--- src/rtl/fifo_wptr_full_if.sv ---
// Write-side bus of the async FIFO pointer stage: producer request, read-domain
// Gray pointer in, storage address / exported Gray pointer / status flags out.
interface fifo_wptr_full_if #(
  parameter int ADDR_WIDTH = 4
);
  // Handshake: wr_en is the producer's valid, !wr_full is the ready. A word is
  // accepted on a wr_clk rising edge only when wr_en && !wr_full, with wr_full
  // taken as the registered value during that cycle. wr_en asserted while
  // wr_full=1 is ignored; nothing is queued or remembered.
  logic                  wr_en;
  logic [ADDR_WIDTH:0]   rd_ptr_gray;
  logic [ADDR_WIDTH-1:0] wr_addr;
  logic [ADDR_WIDTH:0]   wr_ptr_gray;
  logic                  wr_full;
  logic                  wr_almost_full;

  modport master (
    output wr_en,
    output rd_ptr_gray,
    input  wr_addr,
    input  wr_ptr_gray,
    input  wr_full,
    input  wr_almost_full
  );

  modport slave (
    input  wr_en,
    input  rd_ptr_gray,
    output wr_addr,
    output wr_ptr_gray,
    output wr_full,
    output wr_almost_full
  );
endinterface

--- src/rtl/fifo_wptr_full.sv ---
// Write-domain pointer/full-flag stage of the async FIFO.
// Optional almost-full flag is enabled with `define FIFO_ALMOST_FULL_EN.
module fifo_wptr_full #(
  parameter int ADDR_WIDTH   = 4,
  parameter int AFULL_MARGIN = 2
) (
  input  logic            wr_clk,
  input  logic            wr_rst_n,
  fifo_wptr_full_if.slave bus
);
  localparam int PW    = ADDR_WIDTH + 1;
  localparam int DEPTH = 1 << ADDR_WIDTH;

  logic [PW-1:0] wbin_q,  wbin_d;
  logic [PW-1:0] wgray_q, wgray_d;
  logic [PW-1:0] rq1_q,   rq1_d;
  logic [PW-1:0] rq2_q,   rq2_d;
  logic          full_q,  full_d;
  logic          push;

  always_comb begin
    push    = bus.wr_en && !full_q;
    wbin_d  = wbin_q + {{(PW-1){1'b0}}, push};
    wgray_d = (wbin_d >> 1) ^ wbin_d;
    rq1_d   = bus.rd_ptr_gray;
    rq2_d   = rq1_q;
    // Full when the write pointer is exactly one lap ahead of the synced read pointer.
    full_d  = (wgray_d == {~rq2_q[ADDR_WIDTH:ADDR_WIDTH-1], rq2_q[ADDR_WIDTH-2:0]});
  end

  always_ff @(posedge wr_clk) begin
    if (!wr_rst_n) begin
      wbin_q  <= '0;
      wgray_q <= '0;
      rq1_q   <= '0;
      rq2_q   <= '0;
      full_q  <= 1'b0;
    end else begin
      wbin_q  <= wbin_d;
      wgray_q <= wgray_d;
      rq1_q   <= rq1_d;
      rq2_q   <= rq2_d;
      full_q  <= full_d;
    end
  end

`ifdef FIFO_ALMOST_FULL_EN
  localparam logic [PW-1:0] AFULL_LVL = PW'(DEPTH - AFULL_MARGIN);

  logic [PW-1:0] rbin;
  logic [PW-1:0] fill;
  logic          afull_q, afull_d;

  always_comb begin
    rbin[PW-1] = rq2_q[PW-1];
    for (int i = PW - 2; i >= 0; i--) begin
      rbin[i] = rbin[i+1] ^ rq2_q[i];
    end
    // Occupancy seen from the write side; stale read pointer makes it pessimistic.
    fill    = wbin_d - rbin;
    afull_d = (fill >= AFULL_LVL);
  end

  always_ff @(posedge wr_clk) begin
    if (!wr_rst_n) begin
      afull_q <= 1'b0;
    end else begin
      afull_q <= afull_d;
    end
  end

  assign bus.wr_almost_full = afull_q;
`else
  assign bus.wr_almost_full = 1'b0;
`endif

  assign bus.wr_addr     = wbin_q[ADDR_WIDTH-1:0];
  assign bus.wr_ptr_gray = wgray_q;
  assign bus.wr_full     = full_q;
endmodule

--- src/flat_wrapper.sv ---
// flat-port wrapper written by rule: the top's interface ports become plain ports
module fifo_wptr_full_flat 
#(
  parameter int ADDR_WIDTH   = 4,
  parameter int AFULL_MARGIN = 2
)
  (wr_clk, wr_rst_n, bus_wr_en, bus_rd_ptr_gray, bus_wr_addr, bus_wr_ptr_gray, bus_wr_full, bus_wr_almost_full);
  fifo_wptr_full_if #(.ADDR_WIDTH(ADDR_WIDTH)) bus_i ();
  input  logic wr_clk;
  input  logic wr_rst_n;
  input wire logic [$bits(bus_i.wr_en)-1:0] bus_wr_en;
  input wire logic [$bits(bus_i.rd_ptr_gray)-1:0] bus_rd_ptr_gray;
  output wire logic [$bits(bus_i.wr_addr)-1:0] bus_wr_addr;
  output wire logic [$bits(bus_i.wr_ptr_gray)-1:0] bus_wr_ptr_gray;
  output wire logic [$bits(bus_i.wr_full)-1:0] bus_wr_full;
  output wire logic [$bits(bus_i.wr_almost_full)-1:0] bus_wr_almost_full;
  assign bus_i.wr_en = bus_wr_en;
  assign bus_i.rd_ptr_gray = bus_rd_ptr_gray;
  assign bus_wr_addr = bus_i.wr_addr;
  assign bus_wr_ptr_gray = bus_i.wr_ptr_gray;
  assign bus_wr_full = bus_i.wr_full;
  assign bus_wr_almost_full = bus_i.wr_almost_full;
  fifo_wptr_full #(.ADDR_WIDTH(ADDR_WIDTH), .AFULL_MARGIN(AFULL_MARGIN)) u_core (.wr_clk(wr_clk), .wr_rst_n(wr_rst_n), .bus(bus_i));
endmodule
--- config.mk ---
export PLATFORM = ihp-sg13g2
export DESIGN_NAME = fifo_wptr_full_flat
export DESIGN_NICKNAME = d
export VERILOG_FILES = /design/src/rtl/fifo_wptr_full_if.sv /design/src/rtl/fifo_wptr_full.sv /design/src/flat_wrapper.sv
export SDC_FILE = /design/constraint.sdc
export NUM_CORES = 1
export LEC_CHECK = 0
export BUFFER_PORTS_ARGS = -buffer_cell sg13g2_buf_2
export CAP_MARGIN = 10
export CORE_MARGIN = 20
export CORE_UTILIZATION = 37
export CTS_BUF_LIST = sg13g2_buf_8
export DETAILED_ROUTE_END_ITERATION = 6
export GPL_TIMING_DRIVEN = 0
export PLACE_DENSITY = 0.57
export SYNTH_ARGS = -nofsm -noshare
export SYNTH_HDL_FRONTEND = slang
export SYNTH_SLANG_ARGS = --single-unit
export TNS_END_PERCENT = 10
--- constraint.sdc ---
create_clock -name wr_clk -period 3.1 [get_ports wr_clk]
set_clock_uncertainty 0.15 [all_clocks]
set_input_delay 0.465 -clock wr_clk [delete_from_list [all_inputs] [get_ports wr_clk]]
set_output_delay 0.465 -clock wr_clk [all_outputs]
set_load 0.01 [all_outputs]
==> results.sh, run 1 <==
export IMPL_status="completed"
export IMPL_yosys_area_share_simple_pct=21.3
export IMPL_cp_arrival_ns=1.39
export IMPL_clock_latency_ns=0.14
export IMPL_num_vias=576
export IMPL_synthFlopType="dfrbpq_1"
export IMPL_wl_metal4_um=36
export IMPL_startpoint_type="primary input"
export IMPL_area_delta_synth_final_pct=25.2
export IMPL_grt_overflow=0
export IMPL_min_path_type="flip-flop to flip-flop"
export IMPL_grt_pass1_vias=587
export IMPL_post_drt_wl_per_cell_um=17.7
export IMPL_pin_count=19
export IMPL_cts_setup_buffers=0
export IMPL_p_sw_mw=0.0818
export IMPL_wl_metal3_um=966
export IMPL_dr_first_iter_drc_count=12
export IMPL_post_place_ws_ns=1.41
export IMPL_p_clk_share_pct=31.4
export IMPL_fin_crit_sh_pct=49.7
export IMPL_critical_path_class="primary input to flip-flop"
export IMPL_synthMuxAreaShare_pct=2.20
export IMPL_ys_types=24
export IMPL_final_cell_mix="dfrbpq_1 (20), tiehi (20), and2_1 (19)"
export IMPL_core_um2=4010
export IMPL_synth_compound_area_share_pct=3.63
export IMPL_grt_start_max_net_pins=9
export IMPL_netlist_area_um2=1650
export IMPL_cap_violations=0
export IMPL_drv_fanout=0
export IMPL_final_seq_area_um2=980
export IMPL_grt_pass1_wl_um=3660
export IMPL_fp_dieW_um=107
export IMPL_post_cts_resized=0
export IMPL_fin_tns_setup_ns=0
export IMPL_rows=16
export IMPL_synth_area_top_cells="dfrbpq_1 (59%), and2_1 (10%), xnor2_1 (6.2%)"
export IMPL_drv_slew=0
export IMPL_ys_ff_latch=20
export IMPL_dpl_hpwl_um=1810
export IMPL_fin_ws_ns=1.56
export IMPL_antenna_found_initial=0
export IMPL_synth_cells=85
export IMPL_clkTransAtPathRegs_ns=0.03
export IMPL_multi_input_area_um2=593
export IMPL_slew_headroom_pct=90.2
export IMPL_start_util_pct=41.2
export IMPL_synth_xor_area_share_pct=8.79
export IMPL_taps=0
export IMPL_viasPerCell=4.54
export IMPL_final_net_count=137
export IMPL_antenna_left=0
export IMPL_synth_comb_area_leader="simple AND/OR/NAND/NOR gates"
export IMPL_cts_tree="done"
export IMPL_h_tree_depth=2
export IMPL_dr_pass1_iters=3
export IMPL_power_leakage_nw=130
export IMPL_cp_max_fo=5
export IMPL_p_int_mw=0.496
export IMPL_ys_warn_count=1
export IMPL_p_sw_share_pct=14.1
export IMPL_pwr_share_comb_pct=5.3
export IMPL_drc=0
export IMPL_cp_required_ns=2.95
export IMPL_cts_root_buffer="buf_8"
export IMPL_r2r_slack_ns=1.67
export IMPL_synth_top_area_share_pct=59.3
export IMPL_dieArea_um2=11400
export IMPL_final_util_pct=51.6
export IMPL_ir_drop_v=0.00160
export IMPL_place_congestion=0.488
export IMPL_n_fill_cell=243
export IMPL_cts_buffers=5
export IMPL_rsz0062_at_grt="false"
export IMPL_io_buffers=16
export IMPL_synth_top_cell_by_area="dfrbpq_1"
export IMPL_seq_power_share_pct=63.3
export IMPL_antenna_cells=0
export IMPL_seq_area_frac_synth_pct=59.3
export IMPL_holdBufCountCts=0
export IMPL_hold_viol=0
export IMPL_clockBufferDepth=2
export IMPL_final_min_clock_period_ns=1.54
export IMPL_wl_metal2_um=1240
export IMPL_cellPowerDensity_nw_per_um2=280
export IMPL_drive_gt1_share_pct=18.9
export IMPL_avgSynthCellArea_um2=19.4
export IMPL_cts_num_sinks=20
export IMPL_drt_wl_total_um=2240
export IMPL_die_h_um=107
export IMPL_setup_viol=0
export IMPL_tightestPinTransition_ns=0.245
export IMPL_end_kind="flip-flop"
export IMPL_grt_use_total_pct=3.25
export IMPL_max_freq_ghz=0.649
## routing by layer
layer   GRT usage (%)  vias to the layer above  share of wire (%)
Metal5              0                        -                  0
Metal4              0                        0                1.6
Metal3           5.03                        6                 43
Metal2           8.40                      216                 55
Metal1              -                      354                  -
## synthesized netlist by cell type (all sizes together), types with 3 or more instances
cell type	instances
nor2b	3
and2	19
dfrbpq	20
buf	4
xor2	3
nand3	3
inv	5
nor2	3
xnor2	7
## power by group through the flow
stage | sequential, mW | combinational, mW | clock [mW]
5_1_grt | 0.367 | 0.0351 | 0.195
2_1_floorplan | 0.369 | 0.0199 | 0
3_3_place_gp | 0.369 | 0.0300 | 0
4_1_cts | 0.366 | 0.0312 | 0.187
3_5_place_dp | 0.369 | 0.0311 | 0
6_report | 0.366 | 0.0309 | 0.181
## state kept, by name (all words and copies together), names as in the netlist
register                count
u_core.rq1_q                5
u_core.rq2_q                5
u_core.bus.wr_ptr_gray      5
u_core.wbin_q               4
u_core.bus.wr_full          1
## cell type report
cell class	count	share of cell area, %
Timing Repair Buffer	18	7.73
Buffer	4	1.76
Clock buffer	5	5.71
Multi-Input combinational cell	54	28.7
Inverter	5	1.32
Sequential cell	20	47.4
Tie cell	21	7.37
## stage by stage
stage / area, µm² / power (mW) / hold slack, ns / cells
2_1_floorplan: 1790 / 0.389 / 0.0940 / 104
3_3_place_gp: 1930 / 0.399 / 0.0952 / 120
3_5_place_dp: 1950 / 0.400 / 0.0990 / 122
4_1_cts: 2070 / 0.584 / 0.105 / 127
5_1_grt: 2070 / 0.597 / 0.102 / 127
6_report: 2070 / 0.578 / 0.104 / 127
## path summary, 6_finish.rpt
check,start,endpoint,depth (start not counted)
setup / recovery,bus_wr_en,u_core.bus.wr_full,6
setup reg to reg,u_core.wbin_q[0],u_core.bus.wr_full,5
hold / removal,u_core.rq1_q[3],u_core.rq2_q[3],1
hold reg to reg,u_core.rq1_q[3],u_core.rq2_q[3],1
## logic make-up (layout without fill, tap and decap cells)
logic type	after synthesis	after routing
AOI/OAI and AO/OA	5	5
xor gates and xnor gates	10	10
buffers and inverters	9	32
DFF	20	20
muxes	2	2
other	2	21
and+or+nand+nor	37	37
## critical path, stage by stage
cell	delay, ns
buf_2	0.06
nand3b_1	0.22
nor2b_2	0.18
xor2_1	0.16
mux2_1	0.18
a221oi_1	0.13
No activity file was read; power rests on OpenSTA's default activity.
==> run 2: changes to the inputs <==
==> constraint.sdc (replaced) <==
create_clock -name wr_clk -period 1.5 [get_ports wr_clk]
set_clock_uncertainty 0.15 [all_clocks]
set_input_delay 0.225 -clock wr_clk [delete_from_list [all_inputs] [get_ports wr_clk]]
set_output_delay 0.225 -clock wr_clk [all_outputs]
set_load 0.01 [all_outputs]
==> results.sh, run 2 (synthesis gave the netlist of run 1 again) <==
export IMPL_drt_wl_total_um=2270
export IMPL_antenna_found_initial=0
export IMPL_tightestPinTransition_ns=0.205
export IMPL_cap_violations=0
export IMPL_cts_tree="done"
export IMPL_antenna_cells=0
export IMPL_holdBufCountCts=0
export IMPL_grt_start_max_net_pins=9
export IMPL_clockBufferDepth=2
export IMPL_final_net_count=139
export IMPL_r2r_slack_ns=0.19
export IMPL_max_freq_ghz=0.765
export IMPL_power_mw=1.20
export IMPL_num_vias=576
export IMPL_cellPowerDensity_nw_per_um2=573
export IMPL_drv_fanout=0
export IMPL_post_drt_wl_per_cell_um=17.6
export IMPL_h_tree_depth=2
export IMPL_dieArea_um2=11400
export IMPL_area_delta_synth_final_pct=26.5
export IMPL_setup_viol=0
export IMPL_antenna_left=0
export IMPL_cts_root_buffer="buf_8"
export IMPL_dr_first_iter_drc_count=12
export IMPL_start_util_pct=41.2
export IMPL_clkTransAtPathRegs_ns=0.02
export IMPL_power_leakage_nw=129
export IMPL_fin_tns_setup_ns=0
export IMPL_pwr_share_comb_pct=5.5
export IMPL_dpl_hpwl_um=1810
export IMPL_final_cell_mix="dfrbpq_1 (20), tiehi (20), and2_1 (19)"
export IMPL_place_area_um2=1950
export IMPL_cts_buffers=5
export IMPL_grt_use_total_pct=3.25
export IMPL_seq_power_share_pct=63.2
export IMPL_p_sw_share_pct=14.1
export IMPL_io_buffers=16
export IMPL_fin_crit_sh_pct=87.2
export IMPL_cp_endpoint="u_core.bus.wr_full"
export IMPL_viasPerCell=4.47
export IMPL_status="completed"
export IMPL_placed_cells=122
export IMPL_grt_overflow=0
export IMPL_whs_ns=0.0893
export IMPL_r2r_start="u_core.wbin_q[0]"
export IMPL_cp_arrival_ns=1.16
export IMPL_rsz0062_at_grt="false"
export IMPL_startpoint_type="flip-flop"
export IMPL_n_fill_cell=242
export IMPL_clock_latency_ns=0.14
export IMPL_r2r_worst_path_cells=6
export IMPL_rows=16
export IMPL_critical_path_class="flip-flop to flip-flop"
export IMPL_min_path_type="primary input to flip-flop"
export IMPL_hold_viol=0
export IMPL_fin_area_um2=2090
export IMPL_fp_dieW_um=107
export IMPL_p_sw_mw=0.169
export IMPL_end_kind="flip-flop"
export IMPL_die_h_um=107
export IMPL_cp_max_fo=6
export IMPL_cp_startpoint="u_core.wbin_q[0]"
export IMPL_drc=0
export IMPL_grt_pass1_wl_um=3660
export IMPL_place_congestion=0.488
export IMPL_taps=0
export IMPL_reg2reg_to="u_core.bus.wr_full"
export IMPL_p_int_mw=1.03
export IMPL_core_um2=4010
export IMPL_final_min_clock_period_ns=1.31
export IMPL_drive_gt1_share_pct=19.4
export IMPL_cts_num_sinks=20
export IMPL_drv_slew=0
export IMPL_grt_pass1_vias=587
export IMPL_p_clk_share_pct=31.3
export IMPL_fin_cells=129
export IMPL_cp_required_ns=1.35
export IMPL_slew_headroom_pct=91.8
export IMPL_ir_drop_v=0.00331
export IMPL_pin_count=19
export IMPL_dr_pass1_iters=2
==> run 2: changes by cell type in the layout (fill, tap and decap cells not counted), sizes merged <==
cell  previous run  this run
buf             27        29
==> run 2: critical path, stage by stage (launching register included) <==
cell and delay [ns]:
dfrbpq_1 0.24, nand3b_1 0.11, buf_4 0.10, nor2b_2 0.12
xor2_1 0.15, mux2_1 0.18, a221oi_1 0.13
==> run 2: area by class of cell <==
type                       instances  area [µm²]  area share (%)
sequential                        20         980            46.9
timing repair buffer              20         181            8.69
buffer                             4        36.3            1.74
multi-input combinational         54         593            28.4
inverter                           5        27.2            1.30
tie                               21         152            7.30
clock buffer                       5         118            5.65
==> run 2: power by group through the flow <==
| stage | Sequential, mW | Clock, mW | Combinational, mW |
|---|---|---|---|
| global placement | 0.762 | 0 | 0.0621 |
| global route | 0.758 | 0.403 | 0.0750 |
| detailed placement | 0.762 | 0 | 0.0643 |
| CTS | 0.756 | 0.386 | 0.0645 |
| finish | 0.757 | 0.375 | 0.0662 |
| floorplan | 0.763 | 0 | 0.0411 |
==> run 2: worst min path at each step <==
| stage | from | to | slack (ns) | depth (start not counted) |
|---|---|---|---|---|
| after floorplan | u_core.rq1_q[3] | u_core.rq2_q[3] | 0.09 | 1 |
| after global placement | u_core.rq1_q[3] | u_core.rq2_q[3] | 0.1 | 1 |
| after detailed placement | u_core.rq1_q[3] | u_core.rq2_q[3] | 0.1 | 1 |
| after CTS | bus_rd_ptr_gray[2] | u_core.rq1_q[2] | 0.08 | 2 |
| after global routing | bus_rd_ptr_gray[3] | u_core.rq1_q[3] | 0.08 | 2 |
| final | bus_rd_ptr_gray[2] | u_core.rq1_q[2] | 0.09 | 2 |
==> run 2: what timing repair did <==
action | CTS | global route
resized for setup | 0 | 0
setup buffers | 0 | 2
endpoints found under the setup margin | 0 | 1
==> run 2: per-stage QoR <==
stage / util, % / setup slack (ns)
4_1_cts: 51.6 / 0.0560
2_1_floorplan: - / 0.211
5_1_grt: 52.1 / 0.113
3_5_place_dp: 48.6 / 0.0541
3_3_place_gp: 48.3 / 0.0685
6_report: 52.1 / 0.193
==> run 2: layer usage <==
metal / track usage, % / vias up / wire length (µm) / share of wire [%]
Metal4: 0 / 0 / 37 / 1.6
Metal1: - / 359 / - / -
Metal5: 0 / - / 0 / 0
Metal3: 5.03 / 6 / 958 / 42
Metal2: 8.40 / 211 / 1270 / 56
==> run 3: changes to the inputs <==
--- a/config.mk
+++ b/config.mk
@@ -13,6 +13,7 @@
 export DETAILED_ROUTE_END_ITERATION = 6
 export GPL_TIMING_DRIVEN = 0
 export PLACE_DENSITY = 0.57
+export RECOVER_POWER = 25
 export SYNTH_ARGS = -nofsm -noshare
 export SYNTH_HDL_FRONTEND = slang
 export SYNTH_SLANG_ARGS = --single-unit
==> constraint.sdc (replaced) <==
create_clock -name wr_clk -period 1.6 [get_ports wr_clk]
set_clock_uncertainty 0.15 [all_clocks]
set_input_delay 0.24 -clock wr_clk [delete_from_list [all_inputs] [get_ports wr_clk]]
set_output_delay 0.24 -clock wr_clk [all_outputs]
set_load 0.01 [all_outputs]
==> results.sh, run 3 (synthesis gave the netlist of run 1 again) <==
export IMPL_grt_pass1_wl_um=3660
export IMPL_top_layer="Metal4"
export IMPL_drt_wl_total_um=2240
export IMPL_n_fill_cell=243
export IMPL_wl_metal3_um=964
export IMPL_fin_crit_sh_pct=89.7
export IMPL_fin_area_um2=2060
export IMPL_final_util_pct=51.4
export IMPL_min_path_type="flip-flop to flip-flop"
export IMPL_fin_tns_setup_ns=0
export IMPL_whs_ns=0.104
export IMPL_startpoint_type="flip-flop"
export IMPL_min_delay_start="u_core.rq1_q[3]"
export IMPL_drv_slew=0
export IMPL_power_leakage_nw=130
export IMPL_cts_setup_buffers=0
export IMPL_fp_dieW_um=107
export IMPL_cts_tree="done"
export IMPL_die_h_um=107
export IMPL_drive_gt1_share_pct=18.1
export IMPL_num_vias=576
export IMPL_power_mw=1.12
export IMPL_area_delta_synth_final_pct=24.7
export IMPL_r2r_start="u_core.wbin_q[0]"
export IMPL_antenna_left=0
export IMPL_max_freq_ghz=0.697
export IMPL_cp_max_fo=6
export IMPL_antenna_cells=0
export IMPL_wl_metal2_um=1240
export IMPL_tightestPinTransition_ns=0.245
export IMPL_hold_viol=0
export IMPL_cp_required_ns=1.45
export IMPL_ir_drop_v=0.00310
export IMPL_taps=0
export IMPL_dr_pass1_iters=3
export IMPL_grt_overflow=0
export IMPL_post_cts_resized=0
export IMPL_multi_input_area_um2=593
export IMPL_wl_metal4_um=36
export IMPL_grt_use_total_pct=3.25
export IMPL_place_congestion=0.488
export IMPL_slew_headroom_pct=90.2
export IMPL_final_seq_area_um2=980
export IMPL_io_buffers=16
export IMPL_rows=16
export IMPL_antenna_found_initial=0
export IMPL_end_kind="flip-flop"
export IMPL_critical_path_class="flip-flop to flip-flop"
export IMPL_cp_arrival_ns=1.29
export IMPL_grt_start_max_net_pins=9
export IMPL_setup_viol=0
export IMPL_place_area_um2=1950
export IMPL_cts_num_sinks=20
export IMPL_clkTransAtPathRegs_ns=0.03
export IMPL_cts_buffers=5
export IMPL_drv_fanout=0
export IMPL_dr_first_iter_drc_count=12
export IMPL_core_um2=4010
export IMPL_rsz0062_at_grt="false"
export IMPL_fin_cells=127
export IMPL_cp_startpoint="u_core.wbin_q[0]"
export IMPL_start_util_pct=41.2
export IMPL_post_place_ws_ns=0.139
export IMPL_final_min_clock_period_ns=1.43
export IMPL_holdBufCountCts=0
export IMPL_h_tree_depth=2
export IMPL_grt_pass1_vias=587
export IMPL_cellPowerDensity_nw_per_um2=544
export IMPL_fin_ws_ns=0.165
export IMPL_drc=0
export IMPL_post_drt_wl_per_cell_um=17.6
export IMPL_pin_count=19
export IMPL_cap_violations=0
export IMPL_final_cell_mix="dfrbpq_1 (20), tiehi (20), and2_1 (19)"
export IMPL_clockBufferDepth=2
export IMPL_viasPerCell=4.54
export IMPL_dpl_hpwl_um=1810
export IMPL_placed_cells=122
export IMPL_cts_root_buffer="buf_8"
export IMPL_status="completed"
export IMPL_dieArea_um2=11400
export IMPL_clock_latency_ns=0.14
export IMPL_final_net_count=137
-- run 3: cell count changes in the layout (fill, tap and decap cells not counted) --
cell / delta
buf_4: -2
-- run 3: path summary, 6_finish.rpt --
path,end,slack (ns),depth (start not counted)
setup / recovery,u_core.bus.wr_full,0.17,5
hold / removal,u_core.rq2_q[3],0.10,1
setup reg to reg,u_core.bus.wr_full,0.17,5
hold reg to reg,u_core.rq2_q[3],0.10,1
-- run 3: final cells by class --
class / count / share of cell area, %
inverters: 5 / 1.32
repair buffers: 18 / 7.75
plain buffers: 4 / 1.41
tie cells: 21 / 7.40
multi-input cells: 54 / 28.8
flip-flops and latches: 20 / 47.6
clock buffers: 5 / 5.73
-- run 3: worst max-delay path: stages (launching register included) --
cell and delay [ns]:
dfrbpq_1 0.24, nand3b_1 0.26, nor2b_2 0.18, xor2_1 0.16, mux2_1 0.18, a221oi_1 0.13
-- run 3: power by group --
group          switching [mW]  internal [mW]  total (mW)
logic                  0.0294         0.0297      0.0591
registers             0.00767          0.702       0.709
clock network           0.121          0.230       0.351
total                   0.158          0.961        1.12
-- run 3: per-layer routing --
metal   vias to the layer above  track usage, %
Metal1                      354               -
Metal2                      216            8.40
Metal3                        6            5.03
Metal4                        0               0
Metal5                        -               0
